## src/rtl/thermo_encoder_pipe.sv

```systemverilog
// Pipelined thermometer-to-binary encoder for the TDC fine-time path, with bubble/overflow
// flags and a saturating bubble counter. Define THERMO_BUBBLE_FILTER_EN to enable the 3-tap majority filter.

// Per-segment transition search: leading-ones count and "one after the first zero" flag.
module thermo_seg (
    input  logic [7:0] seg,
    output logic       all_ones,
    output logic [3:0] lead,
    output logic       bub
);
    logic zero_seen;

    assign all_ones = &seg;

    always_comb begin
        lead      = '0;
        bub       = 1'b0;
        zero_seen = 1'b0;
        for (int i = 0; i < 8; i++) begin
            if (!zero_seen) begin
                if (seg[i]) lead = lead + 4'd1;
                else        zero_seen = 1'b1;
            end else if (seg[i]) begin
                bub = 1'b1;
            end
        end
    end
endmodule

module thermo_encoder_pipe #(
    parameter int THERMO_W = 63,
    parameter int BIN_W    = 6,
    parameter int ERRCNT_W = 16
) (
    input  logic                clk,
    input  logic                rst,
    input  logic                in_valid,
    input  logic [THERMO_W-1:0] thermo,
    input  logic                cnt_clr,
    output logic                out_valid,
    output logic [BIN_W-1:0]    bin,
    output logic                bubble_err,
    output logic                ovf,
    output logic [ERRCNT_W-1:0] err_cnt
);
    localparam int NSEG   = (THERMO_W + 7) / 8;
    localparam int PAD_W  = NSEG * 8;
    localparam int STAGES = 3;

    if (THERMO_W < 3) begin : g_chk_w
        $error("thermo_encoder_pipe: THERMO_W must be >= 3");
    end
    if ((2 ** BIN_W) <= THERMO_W) begin : g_chk_bin
        $error("thermo_encoder_pipe: 2**BIN_W must exceed THERMO_W");
    end

    // vld_pipe[0]: t1, [1]: segment regs, [2]: merge regs, [3]: output regs
    logic [STAGES:0] vld_pipe;

    always_ff @(posedge clk) begin
        if (rst) vld_pipe <= '0;
        else     vld_pipe <= {vld_pipe[STAGES-1:0], in_valid};
    end

    // S1: input register and optional bubble filter
    logic [THERMO_W-1:0] t1;
    logic [THERMO_W-1:0] f;
    logic [PAD_W-1:0]    fpad;

    always_ff @(posedge clk) begin
        if (in_valid) t1 <= thermo;
    end

`ifdef THERMO_BUBBLE_FILTER_EN
    // Virtual taps: a 1 below bit 0 and a 0 above the top tap.
    logic [THERMO_W+1:0] ext;
    assign ext = {1'b0, t1, 1'b1};
    for (genvar i = 0; i < THERMO_W; i++) begin : g_filt
        assign f[i] = (ext[i] & ext[i+1]) | (ext[i] & ext[i+2]) | (ext[i+1] & ext[i+2]);
    end
`else
    assign f = t1;
`endif

    assign fpad = PAD_W'(f);

    // S2: per-segment search, registered
    logic [NSEG-1:0]      seg_all_c, seg_bub_c;
    logic [NSEG-1:0][3:0] seg_lead_c;
    logic [NSEG-1:0]      seg_all, seg_bub;
    logic [NSEG-1:0][3:0] seg_lead;

    for (genvar s = 0; s < NSEG; s++) begin : g_seg
        thermo_seg u_seg (
            .seg      (fpad[s*8 +: 8]),
            .all_ones (seg_all_c[s]),
            .lead     (seg_lead_c[s]),
            .bub      (seg_bub_c[s])
        );
    end

    always_ff @(posedge clk) begin
        if (vld_pipe[0]) begin
            seg_all  <= seg_all_c;
            seg_lead <= seg_lead_c;
            seg_bub  <= seg_bub_c;
        end
    end

    // S3: merge. Segments add up until the first one that is not all ones;
    // any set bit in a later segment is a bubble.
    logic [BIN_W-1:0] m_bin_c;
    logic             m_bub_c;
    logic             m_ovf_c;
    logic             found;

    always_comb begin
        m_bin_c = '0;
        m_bub_c = 1'b0;
        found   = 1'b0;
        for (int k = 0; k < NSEG; k++) begin
            if (!found) begin
                m_bin_c = m_bin_c + BIN_W'(seg_lead[k]);
                if (!seg_all[k]) begin
                    found   = 1'b1;
                    m_bub_c = seg_bub[k];
                end
            end else if (seg_lead[k] != 4'd0 || seg_bub[k]) begin
                m_bub_c = 1'b1;
            end
        end
        m_ovf_c = (m_bin_c == BIN_W'(THERMO_W));
    end

    logic [BIN_W-1:0] m_bin;
    logic             m_bub;
    logic             m_ovf;

    always_ff @(posedge clk) begin
        if (vld_pipe[1]) begin
            m_bin <= m_bin_c;
            m_bub <= m_bub_c;
            m_ovf <= m_ovf_c;
        end
    end

    // Output registers hold their value between valid samples.
    always_ff @(posedge clk) begin
        if (rst) begin
            bin        <= '0;
            bubble_err <= 1'b0;
            ovf        <= 1'b0;
        end else if (vld_pipe[2]) begin
            bin        <= m_bin;
            bubble_err <= m_bub;
            ovf        <= m_ovf;
        end
    end

    assign out_valid = vld_pipe[STAGES];

    always_ff @(posedge clk) begin
        if (rst)
            err_cnt <= '0;
        else if (cnt_clr)
            err_cnt <= '0;
        else if (out_valid && bubble_err && err_cnt != {ERRCNT_W{1'b1}})
            err_cnt <= err_cnt + ERRCNT_W'(1);
    end
endmodule
```

## config.mk

```make
export PLATFORM = asap7
export DESIGN_NAME = thermo_encoder_pipe
export DESIGN_NICKNAME = d
export VERILOG_FILES = /design/src/rtl/thermo_encoder_pipe.sv
export SDC_FILE = /design/constraint.sdc
export NUM_CORES = 1
export LEC_CHECK = 0
export CAP_MARGIN = 25
export CORE_MARGIN = 1
export CORE_UTILIZATION = 30
export CORNER = TC
export CTS_BUF_LIST = BUFx16f_ASAP7_75t_R
export DETAILED_ROUTE_END_ITERATION = 8
export DONT_BUFFER_PORTS = 1
export PLACE_DENSITY = 0.47
export SLEW_MARGIN = 5
export SYNTH_ARGS = -nofsm -noshare
export SYNTH_HDL_FRONTEND = slang
export SYNTH_SLANG_ARGS = --single-unit
```

## constraint.sdc

```tcl
# times in ps, capacitances in fF
create_clock -name clk -period 1230 [get_ports clk]
set_input_delay 246 -clock clk [delete_from_list [all_inputs] [get_ports clk]]
set_output_delay 246 -clock clk [all_outputs]
set_load 2 [all_outputs]
```

==> results of run 1 <==
## worst max-delay path: cells and delay by family, from the launching register on
| family | cells | cell delay [ps] |
|---|---|---|
| compound gates | 12 | 362 |
| fa+ha+maj | 7 | 323 |
| buf+inv | 3 | 92 |
| flops | 1 | 107 |
| simple gates | 7 | 165 |
## metrics by stage
| step | std cells | cell area (µm²) | total power, µW | util |
|---|---|---|---|---|
| finish | 966 | 113.2 | 411.7 | 0.3310 |
| global route | 966 | 113.2 | 425.9 | 0.3310 |
| CTS | 966 | 113.2 | 415.8 | 0.3310 |
| detailed placement | 934 | 105.8 | 239.9 | 0.3094 |
| global placement | 934 | 105.8 | 239.6 | 0.3094 |
| floorplan | 835 | 104.6 | 236.9 | - |
## per-layer routing
layer | part of all wire | vias up
M1 | - | 2750
M2 | 0.46 | 3489
M3 | 0.42 | 211
M4 | 0.076 | 55
M5 | 0.039 | 0
M6 | 0 | 0
M7 | 0 | -
## sequential cells by signal, summed over array words and instances (netlist names)
signal	flops
bin	6
bubble_err	1
err_cnt	16
f	63
m_bin	6
m_bub	1
m_ovf	1
ovf	1
seg_all	1
seg_bub	8
seg_lead	31
vld_pipe	4
## synth_stat cells, drive strengths merged
| master | n | share of area |
|---|---|---|
| OA22 | 1 | 0.0014 |
| DFFHQN | 139 | 0.39 |
| NAND2 | 25 | 0.021 |
| AND4 | 17 | 0.017 |
| OAI21 | 23 | 0.026 |
| INV | 100 | 0.042 |
| OAI22 | 2 | 0.0028 |
| AND2 | 22 | 0.018 |
| OR5 | 5 | 0.0056 |
| FA | 19 | 0.037 |
| NAND3 | 1 | 0.0015 |
| AO21 | 124 | 0.10 |
| AO22 | 5 | 0.0063 |
| AO32 | 11 | 0.012 |
| AOI211 | 2 | 0.0033 |
| XNOR2 | 11 | 0.017 |
| OR4 | 15 | 0.015 |
| BUF | 38 | 0.027 |
| NOR3 | 2 | 0.0031 |
| AOI21 | 35 | 0.039 |
| NOR2 | 110 | 0.092 |
| OA31 | 1 | 0.0021 |
| XOR2 | 6 | 0.0092 |
| AND5 | 2 | 0.0022 |
| OA21 | 24 | 0.023 |
| OR3 | 28 | 0.023 |
| OA211 | 22 | 0.025 |
| AND3 | 25 | 0.021 |
| OR2 | 20 | 0.017 |
## worst max path at each step
stage	to	startpoint	cells past startpoint
2_1_floorplan	m_bin[5]$_DFFE_PP_	seg_lead[4]$_DFFE_PP_	32
3_3_place_gp	m_bin[5]$_DFFE_PP_	seg_lead[3]$_DFFE_PP_	29
3_5_place_dp	m_bin[5]$_DFFE_PP_	seg_lead[3]$_DFFE_PP_	29
4_1_cts	m_bin[5]$_DFFE_PP_	seg_lead[3]$_DFFE_PP_	29
5_1_grt	m_bin[5]$_DFFE_PP_	seg_lead[3]$_DFFE_PP_	29
6_report	m_bin[5]$_DFFE_PP_	seg_lead[3]$_DFFE_PP_	29
## power groups by stage
| stage | Sequential, µW | Combinational, µW | Clock [µW] |
|---|---|---|---|
| after detailed placement | 171 | 68.6 | 0 |
| final | 168 | 68.2 | 176 |
| after CTS | 168 | 68.7 | 179 |
| after global placement | 171 | 68.3 | 0 |
| after global routing | 169 | 72.7 | 184 |
| after floorplan | 166 | 71.2 | 0 |
## area by class of cell
cell class,instances,area [µm²]
Fill cell,1644,228.8
Clock buffer,19,6.094
Sequential cell,139,40.55
Tap cell,136,3.966
Timing Repair Buffer,1,0.08748
Inverter,100,4.374
Clock inverter,13,1.298
Multi-Input combinational cell,558,56.86
## kinds of logic (layout without fill, tap and decap cells)
logic type / Yosys count / in the layout
flip-flops: 139 / 139
AND/OR/NAND/NOR: 272 / 272
XOR/XNOR: 17 / 17
AO/OA/AOI/OAI: 250 / 250
adder cells (fa/ha/maj): 19 / 19
buffers and inverters: 138 / 133
==> out/results.ini, run 1 <==
[layout]
most-common-layout-cells=DFFHQNx1 (138), AO21x1 (124), NOR2x1 (110), INVx1 (102), AOI21x1 (35)
nNetsFinal=903
synthToLayoutAreaGrowth_pct=8.236
drive_above_1_share=0.1675
n_antenna_cell=0
final_common_cell=DFFHQNx1

[power_and_ir_drop]
powerDensity_mw_per_mm2=3636
p_int_uw=294.9
p_clk_frac=0.427
vdd_drop_max_mv=1.416
leakagePower_uw=0.09388
switchingPower_uw=116.7
seq_power_share=0.407
p_sw_frac=0.2835
combPwrFrac=0.166

[route]
drtAntennaViolNets=0
routed_via_density=6.734
dr.pass1.iters=3
num_vias=6505
finalWirelength_um=1870
route.detailed.drc=0
m4_length_um=142
wire_per_inst_um=1.936
m2_length_um=867
dr.first_iter.drc_count=148
wl_m3_um=785

[global_routing]
track_usage=0.05505
grt_pass1_wl_um=3068
globalRoutem4Util=0.02669
grt-ovfl-total=0
grt_pass1_vias=6167
grt_start_max_net_pins=128
gr-usage-m3=0.09198
grt-busiest-layer=M2
grt_use_m2=0.1344

[synthesis]
synthAdderAreaFrac=0.03707
ys_ff_latch=139
yosys_warnings=1
synth_compound_area_frac=0.2445
synthSimpleGateAreaFrac=0.2360
synth_xor_area_frac=0.02606
yosysSeqAreaShare=0.3875
syn_inst=835
netlist_area_um2=104.6
synth_comb_area_leader=compound AO/OA/AOI/OAI gates
syn_nets=921
synth_cell_types=31
avgSynthCellArea_um2=0.1253

[timing]
fmax_mhz=941.9
period_minus_slack_ps=1062
timing.final.crit_share=0.8631
rsz0062_at_grt=no
finClkSkew_ps=7.089
slew_headroom=0.3603
tns_ps=0
timing.final.ws_setup_ps=168.3
whs_ps=52.32
worstMarginPinSlew_ps=204.7
final-setup-viol-count=0
hold_violations=0
slew_violations=0

[clocking]
clkLatencyLatePin_ps=62
numCtsBuffers=17
clk_path_buf_depth=2
cts-htree-levels=4
cts_resized=0
hold_buffers=0
clkSlewWorstSetupHoldPaths_ps=12
postCtsSetupBuffers=0
clock-sinks=139
root_buffer=BUFx16f
cts_tree=done

[worst_setup_path]
timing.setup.critical_path_class=register to register
reg2regPathDepth=29
r2r_end=m_bin[5]$_DFFE_PP_
cp-end-kind=register
slowest_delay_ps=107
arrival_ps=1114
r2r_setup_slack_ps=168
worstPathRequired_ps=1282
cp_max_fo=16
start_kind=register
r2r-start=seg_lead[3]$_DFFE_PP_
cp_slowest_cell=DFFHQNx1

[worst_hold_path]
min_from=seg_bub[7]$_DFFE_PP_
hold_depth=1
min_to=seg_bub[7]$_DFFE_PP_
worstHoldPathType=register to register

[job]
max_cap_viol_count=0

[placed_design]
dp_slack_ps=170.8
place.gp.congestion=0.5303
portBuffers=0
post-dp-hpwl_um=1389

[die]
coreArea_um2=342.0
initial_core_util=0.3058
die_h_um=20.67
fp-row-count=68
top_level_ports=92
die_area_um2=427.4
dieWidth_um=20.67

[outcome]
status=finished clean

(Power assumes the default switching activity.)
==> run 2, diff against run 1 <==
clock period = 1317 ps   (was 1230 ps; I/O delays follow)
==> run 2 against run 1 <==
  * Largest cell class unchanged
  * Global-route usage increased by 0.075 points
  * Non-clock buffer count unchanged
  * Sequential power shrank 7%
  * Register-to-register slack improved by 86 ps
  * Critical path depth unchanged
==> out/results.ini, run 2 (synthesis gave the netlist of run 1 again) <==
[worst_setup_path]
reg2regPathDepth=29  ; unchanged
worstPathRequired_ps=1370  ; +88 ps
cp_max_fo=16  ; unchanged
start_kind=register
r2r_setup_slack_ps=254  ; +86 ps
cp_slowest_cell=DFFHQNx1
cp-end-kind=register
slowest_delay_ps=107  ; about the same
timing.setup.critical_path_class=register to register
r2r_end=m_bin[5]$_DFFE_PP_
crit_top_cell=AO21x1
r2r-start=seg_lead[3]$_DFFE_PP_
arrival_ps=1116  ; +2 ps

[layout]
nNetsFinal=903  ; unchanged
most-common-layout-cells=DFFHQNx1 (138), AO21x1 (124), NOR2x1 (110), INVx1 (101), AOI21x1 (35)
fillerInstances=1599  ; -2.7%
final_area_um2=113.4  ; +0.15%
largest_reg_flops=63  ; unchanged
final_common_cell=DFFHQNx1
drive_above_1_share=0.1667  ; -0.0008032
synthToLayoutAreaGrowth_pct=8.403
n_antenna_cell=0  ; unchanged

[timing]
fmax_mhz=941.0  ; -0.10%
finClkSkew_ps=6.097  ; -0.9923 ps
rsz0062_at_grt=no
timing.final.crit_share=0.8069  ; -0.05620
timing.final.ws_setup_ps=254.3  ; +85.93 ps
slew_headroom=0.3815  ; +0.02120
slew_violations=0  ; unchanged
hold_violations=0  ; unchanged
tns_ps=0  ; unchanged
worstMarginPinSlew_ps=197.9  ; -6.783 ps
final-setup-viol-count=0  ; unchanged
period_minus_slack_ps=1063  ; +1.072 ps

[global_routing]
grt_pass1_vias=6176  ; +0.15%
grt_pass1_wl_um=3091  ; +0.75%
grt-ovfl-total=0  ; unchanged
grt_start_max_net_pins=128  ; unchanged
track_usage=0.05580  ; +0.0007539

[power_and_ir_drop]
vdd_drop_max_mv=1.279  ; -9.7%
p_sw_frac=0.2813  ; -0.002185
combPwrFrac=0.163  ; -0.003
seq_power_share=0.402  ; -0.005
p_int_uw=280.2  ; -5.0%
leakagePower_uw=0.09429  ; +0.44%
switchingPower_uw=109.7  ; -6.0%
p_clk_frac=0.435  ; +0.008
powerDensity_mw_per_mm2=3440  ; -5.4%

[route]
m2_length_um=892  ; +2.9%
dr.first_iter.drc_count=216  ; +46%
wire_per_inst_um=1.990  ; +2.8%
top_layer_used=M5
finalWirelength_um=1918  ; +2.6%
route.detailed.drc=0  ; unchanged
dr.pass1.iters=4  ; +1
m4_length_um=145  ; +2.1%
num_vias=6646  ; +2.2%
routed_via_density=6.894  ; +2.4%
wl_m3_um=808  ; +2.9%
drtAntennaViolNets=0  ; unchanged

[clocking]
cts_resized=0  ; unchanged
clock-sinks=139  ; unchanged
cts-htree-levels=4  ; unchanged
root_buffer=BUFx16f
clkLatencyLatePin_ps=62  ; about the same
cts_tree=done
postCtsSetupBuffers=0  ; unchanged
hold_buffers=0  ; unchanged
clkSlewWorstSetupHoldPaths_ps=12  ; about the same
numCtsBuffers=17  ; unchanged
clk_path_buf_depth=2  ; unchanged

[placed_design]
placed_cell_area_um2=105.8  ; unchanged
place.gp.congestion=0.5287  ; -0.30%
portBuffers=0  ; unchanged
post-dp-hpwl_um=1397  ; +0.58%
dp_slack_ps=254.7  ; +83.89 ps

[die]
die_area_um2=427.4  ; unchanged
fp-row-count=68  ; unchanged
top_level_ports=92  ; unchanged
coreArea_um2=342.0  ; unchanged
dieWidth_um=20.67  ; unchanged
initial_core_util=0.3058  ; unchanged
die_h_um=20.67  ; unchanged

[job]
max_cap_viol_count=0  ; unchanged

[worst_hold_path]
min_from=seg_bub[7]$_DFFE_PP_
min_to=seg_bub[7]$_DFFE_PP_
hold_depth=1  ; unchanged
worstHoldPathType=register to register

[outcome]
status=finished clean

==> run 2: worst max-delay path: cells and delay by family (launching register included) <==
| family | cells | cell delay [ps] |
|---|---|---|
| AOI/OAI and AO/OA | 12 | 363 |
| DFF | 1 | 107 |
| buffers and inverters | 3 | 93 |
| and+or+nand+nor | 7 | 165 |
| adders and majority gates | 7 | 321 |
==> run 2: worst max path at each step <==
stage / slack, ps / end / cells past startpoint / from
after global placement: 274 / m_bin[5]$_DFFE_PP_ / 29 / seg_lead[3]$_DFFE_PP_
final: 254 / m_bin[5]$_DFFE_PP_ / 29 / seg_lead[3]$_DFFE_PP_
after global routing: 191 / m_bin[5]$_DFFE_PP_ / 29 / seg_lead[3]$_DFFE_PP_
after detailed placement: 255 / m_bin[5]$_DFFE_PP_ / 29 / seg_lead[3]$_DFFE_PP_
after CTS: 248 / m_bin[5]$_DFFE_PP_ / 29 / seg_lead[3]$_DFFE_PP_
after floorplan: 327 / m_bin[5]$_DFFE_PP_ / 32 / seg_lead[4]$_DFFE_PP_
==> run 2: through the flow <==
step	utilization	power [µW]	cells	hold slack [ps]
3_3_place_gp	0.3094	223.8	934	51.71
6_report	0.3315	390.1	964	52.35
4_1_cts	0.3315	393.7	964	52.55
5_1_grt	0.3315	402.4	964	54.36
3_5_place_dp	0.3094	224.0	934	52.49
2_1_floorplan	-	221.2	835	49.46
==> run 2: final cells by class <==
class / instances / area (µm²) / share of cell area
Clock buffer: 20 / 6.415 / 0.05657
Clock inverter: 10 / 1.152 / 0.01016
Inverter: 100 / 4.374 / 0.03857
Multi-Input combinational cell: 558 / 56.86 / 0.5014
Sequential cell: 139 / 40.55 / 0.3575
Tap cell: 136 / 3.966 / 0.03497
Timing Repair Buffer: 1 / 0.08748 / 0.0007714
==> run 2: power by group through the flow <==
| stage | combinational (µW) | sequential [µW] | clock (µW) |
|---|---|---|---|
| 2_1_floorplan | 66.5 | 155 | 0 |
| 3_3_place_gp | 63.8 | 160 | 0 |
| 3_5_place_dp | 64.0 | 160 | 0 |
| 4_1_cts | 64.2 | 157 | 173 |
| 5_1_grt | 67.9 | 158 | 177 |
| 6_report | 63.6 | 157 | 170 |
==> run 2: metal layers <==
layer	track usage	vias up
M7	0	-
M4	0.02751	56
M6	0	0
M5	0.01989	0
M3	0.09372	223
M2	0.1355	3617
M1	-	2750
==> run 3, diff against run 2 <==
PLACE_DENSITY = 0.49   (was 0.47)
clock period = 870 ps   (was 1317 ps; I/O delays follow)
==> run 3 against run 2 <==
  * The flow now finishes with violations (setup timing)
  * Critical path type unchanged
  * Count of clock-buffer cells in the layout is the same
  * Maximum frequency up 12%
  * Setup slack got worse by 340 ps
  * Final cell count grew 4.5%
==> out/results.ini, run 3 (synthesis gave the netlist of run 1 again) <==
[outcome]
status=finished with violations
violations=setup timing

[layout]
final_common_cell=DFFHQNx1
most-common-layout-cells=DFFHQNx1 (138), AO21x1 (122), NOR2x1 (110), INVx1 (103), BUFx3 (42)
seqCellArea_um2=40.55  ; unchanged
final_area_um2=117.3  ; +3.4%
nNetsFinal=944  ; +4.5%
multiInputGateArea_um2=56.89  ; about the same
synthToLayoutAreaGrowth_pct=12.10
largest_reg_flops=63  ; unchanged
fillerInstances=1657  ; +3.6%
drive_above_1_share=0.2078  ; +0.04114
n_antenna_cell=0  ; unchanged

[placed_design]
post-dp-hpwl_um=1375  ; -1.6%
portBuffers=0  ; unchanged
place.gp.congestion=0.5302  ; +0.28%
placed_cell_area_um2=108.9  ; +2.9%

[timing]
hold_violations=0  ; unchanged
tns_ps=-245.2  ; -245.2 ps
timing.final.crit_share=1.095  ; +0.2879
whs_ps=51.53  ; -0.8192 ps
timing.final.ws_setup_ps=-82.54  ; -336.8 ps
rsz0062_at_grt=yes
final-setup-viol-count=5  ; +5
slew_headroom=0.3732  ; -0.008212
fmax_mhz=1050  ; +12%
finClkSkew_ps=7.896  ; +1.799 ps
worstMarginPinSlew_ps=200.6  ; +2.628 ps
slew_violations=0  ; unchanged
period_minus_slack_ps=952.5  ; -110.2 ps

[worst_setup_path]
cp_max_fo=2  ; -14
slowest_delay_ps=54  ; -53 ps
start_kind=register
reg2regPathDepth=30  ; +3.4%
arrival_ps=1003  ; -113 ps
crit_top_cell=FAx1
worstPathRequired_ps=920  ; -449 ps
cp-end-kind=register
cp_slowest_cell=FAx1
timing.setup.critical_path_class=register to register

[clocking]
clkLatencyLatePin_ps=62  ; about the same
cts-htree-levels=4  ; unchanged
hold_buffers=0  ; unchanged
root_buffer=BUFx16f
numCtsBuffers=17  ; unchanged
clk_path_buf_depth=2  ; unchanged
clock-sinks=139  ; unchanged
clkSlewWorstSetupHoldPaths_ps=11  ; about the same
cts_tree=done

[route]
drtAntennaViolNets=0  ; unchanged
wire_per_inst_um=1.832  ; -7.9%
route.detailed.drc=0  ; unchanged
m2_length_um=884  ; -0.90%
dr.first_iter.drc_count=217  ; +0.46%
dr.pass1.iters=3  ; -1
m4_length_um=142  ; -2.1%
num_vias=6772  ; +1.9%
wl_m3_um=757  ; -6.3%
finalWirelength_um=1845  ; -3.8%
routed_via_density=6.725  ; -2.5%

[die]
top_level_ports=92  ; unchanged
die_area_um2=427.4  ; unchanged
initial_core_util=0.3058  ; unchanged
fp-row-count=68  ; unchanged
die_h_um=20.67  ; unchanged
dieWidth_um=20.67  ; unchanged
coreArea_um2=342.0  ; unchanged

[job]
max_cap_viol_count=0  ; unchanged

[power_and_ir_drop]
powerDensity_mw_per_mm2=5196  ; +51%
leakagePower_uw=0.09984  ; +5.9%
fin_total_pwr_uw=609.4  ; +56%
vdd_drop_max_mv=1.915  ; +50%

[global_routing]
grt_start_max_net_pins=128  ; unchanged
track_usage=0.05447  ; -0.001334
grt-ovfl-total=0  ; unchanged
grt_pass1_wl_um=3032  ; -1.9%
grt_pass1_vias=6356  ; +2.9%

[worst_hold_path]
worstHoldPathType=register to register
hold_depth=1  ; unchanged

## run 3: stage by stage
stage | setup WS (ps) | instances | utilization
2_1_floorplan | -93.64 | 835 | -
3_3_place_gp | -78.27 | 969 | 0.3184
3_5_place_dp | -89.36 | 969 | 0.3184
4_1_cts | -95.79 | 1005 | 0.3423
5_1_grt | -136.2 | 1007 | 0.3428
6_report | -82.54 | 1007 | 0.3428
## run 3: repair_timing
item,CTS,global route
gates resized for setup,1,0
pin swaps,6,1
endpoints found under the setup margin,5,6
setup buffers,4,2
gates cloned,0,0
hold endpoints to repair,0,0
## run 3: report_power, final
group	total (µW)	switching, µW	internal [µW]
clock	256	93.6	163
combinational	119	53.3	65.5
sequential	234	22.3	212
## run 3: cell type report
class | instances | area share
multi-input combinational | 558 | 0.4851
sequential | 139 | 0.3458
clock buffer | 20 | 0.05471
inverter | 100 | 0.03730
tap | 136 | 0.03382
timing repair buffer | 42 | 0.03133
clock inverter | 12 | 0.01194
## run 3: worst max-delay path: cells and delay by family, from the launching register on
kind	cells	cell delay, ps
DFF	1	51
adders and majority gates	8	342
AOI/OAI and AO/OA	12	322
buffers and inverters	2	31
and+or+nand+nor	8	193
## run 3: per-layer routing
layer | vias up | GRT usage | share of wire
M3 | 230 | 0.08947 | 0.41
M5 | 0 | 0.01904 | 0.033
M1 | 2833 | - | -
M4 | 55 | 0.02624 | 0.077
M7 | - | 0 | 0
M2 | 3654 | 0.1355 | 0.48
M6 | 0 | 0 | 0
## run 3: worst paths after layout
check	startpoint	to	slack, ps
max reg2reg	seg_lead[0]$_DFFE_PP_	m_bin[5]$_DFFE_PP_	-83
max	seg_lead[0]$_DFFE_PP_	m_bin[5]$_DFFE_PP_	-83
min	seg_bub[5]$_DFFE_PP_	seg_bub[5]$_DFFE_PP_	52
min reg2reg	seg_bub[5]$_DFFE_PP_	seg_bub[5]$_DFFE_PP_	52
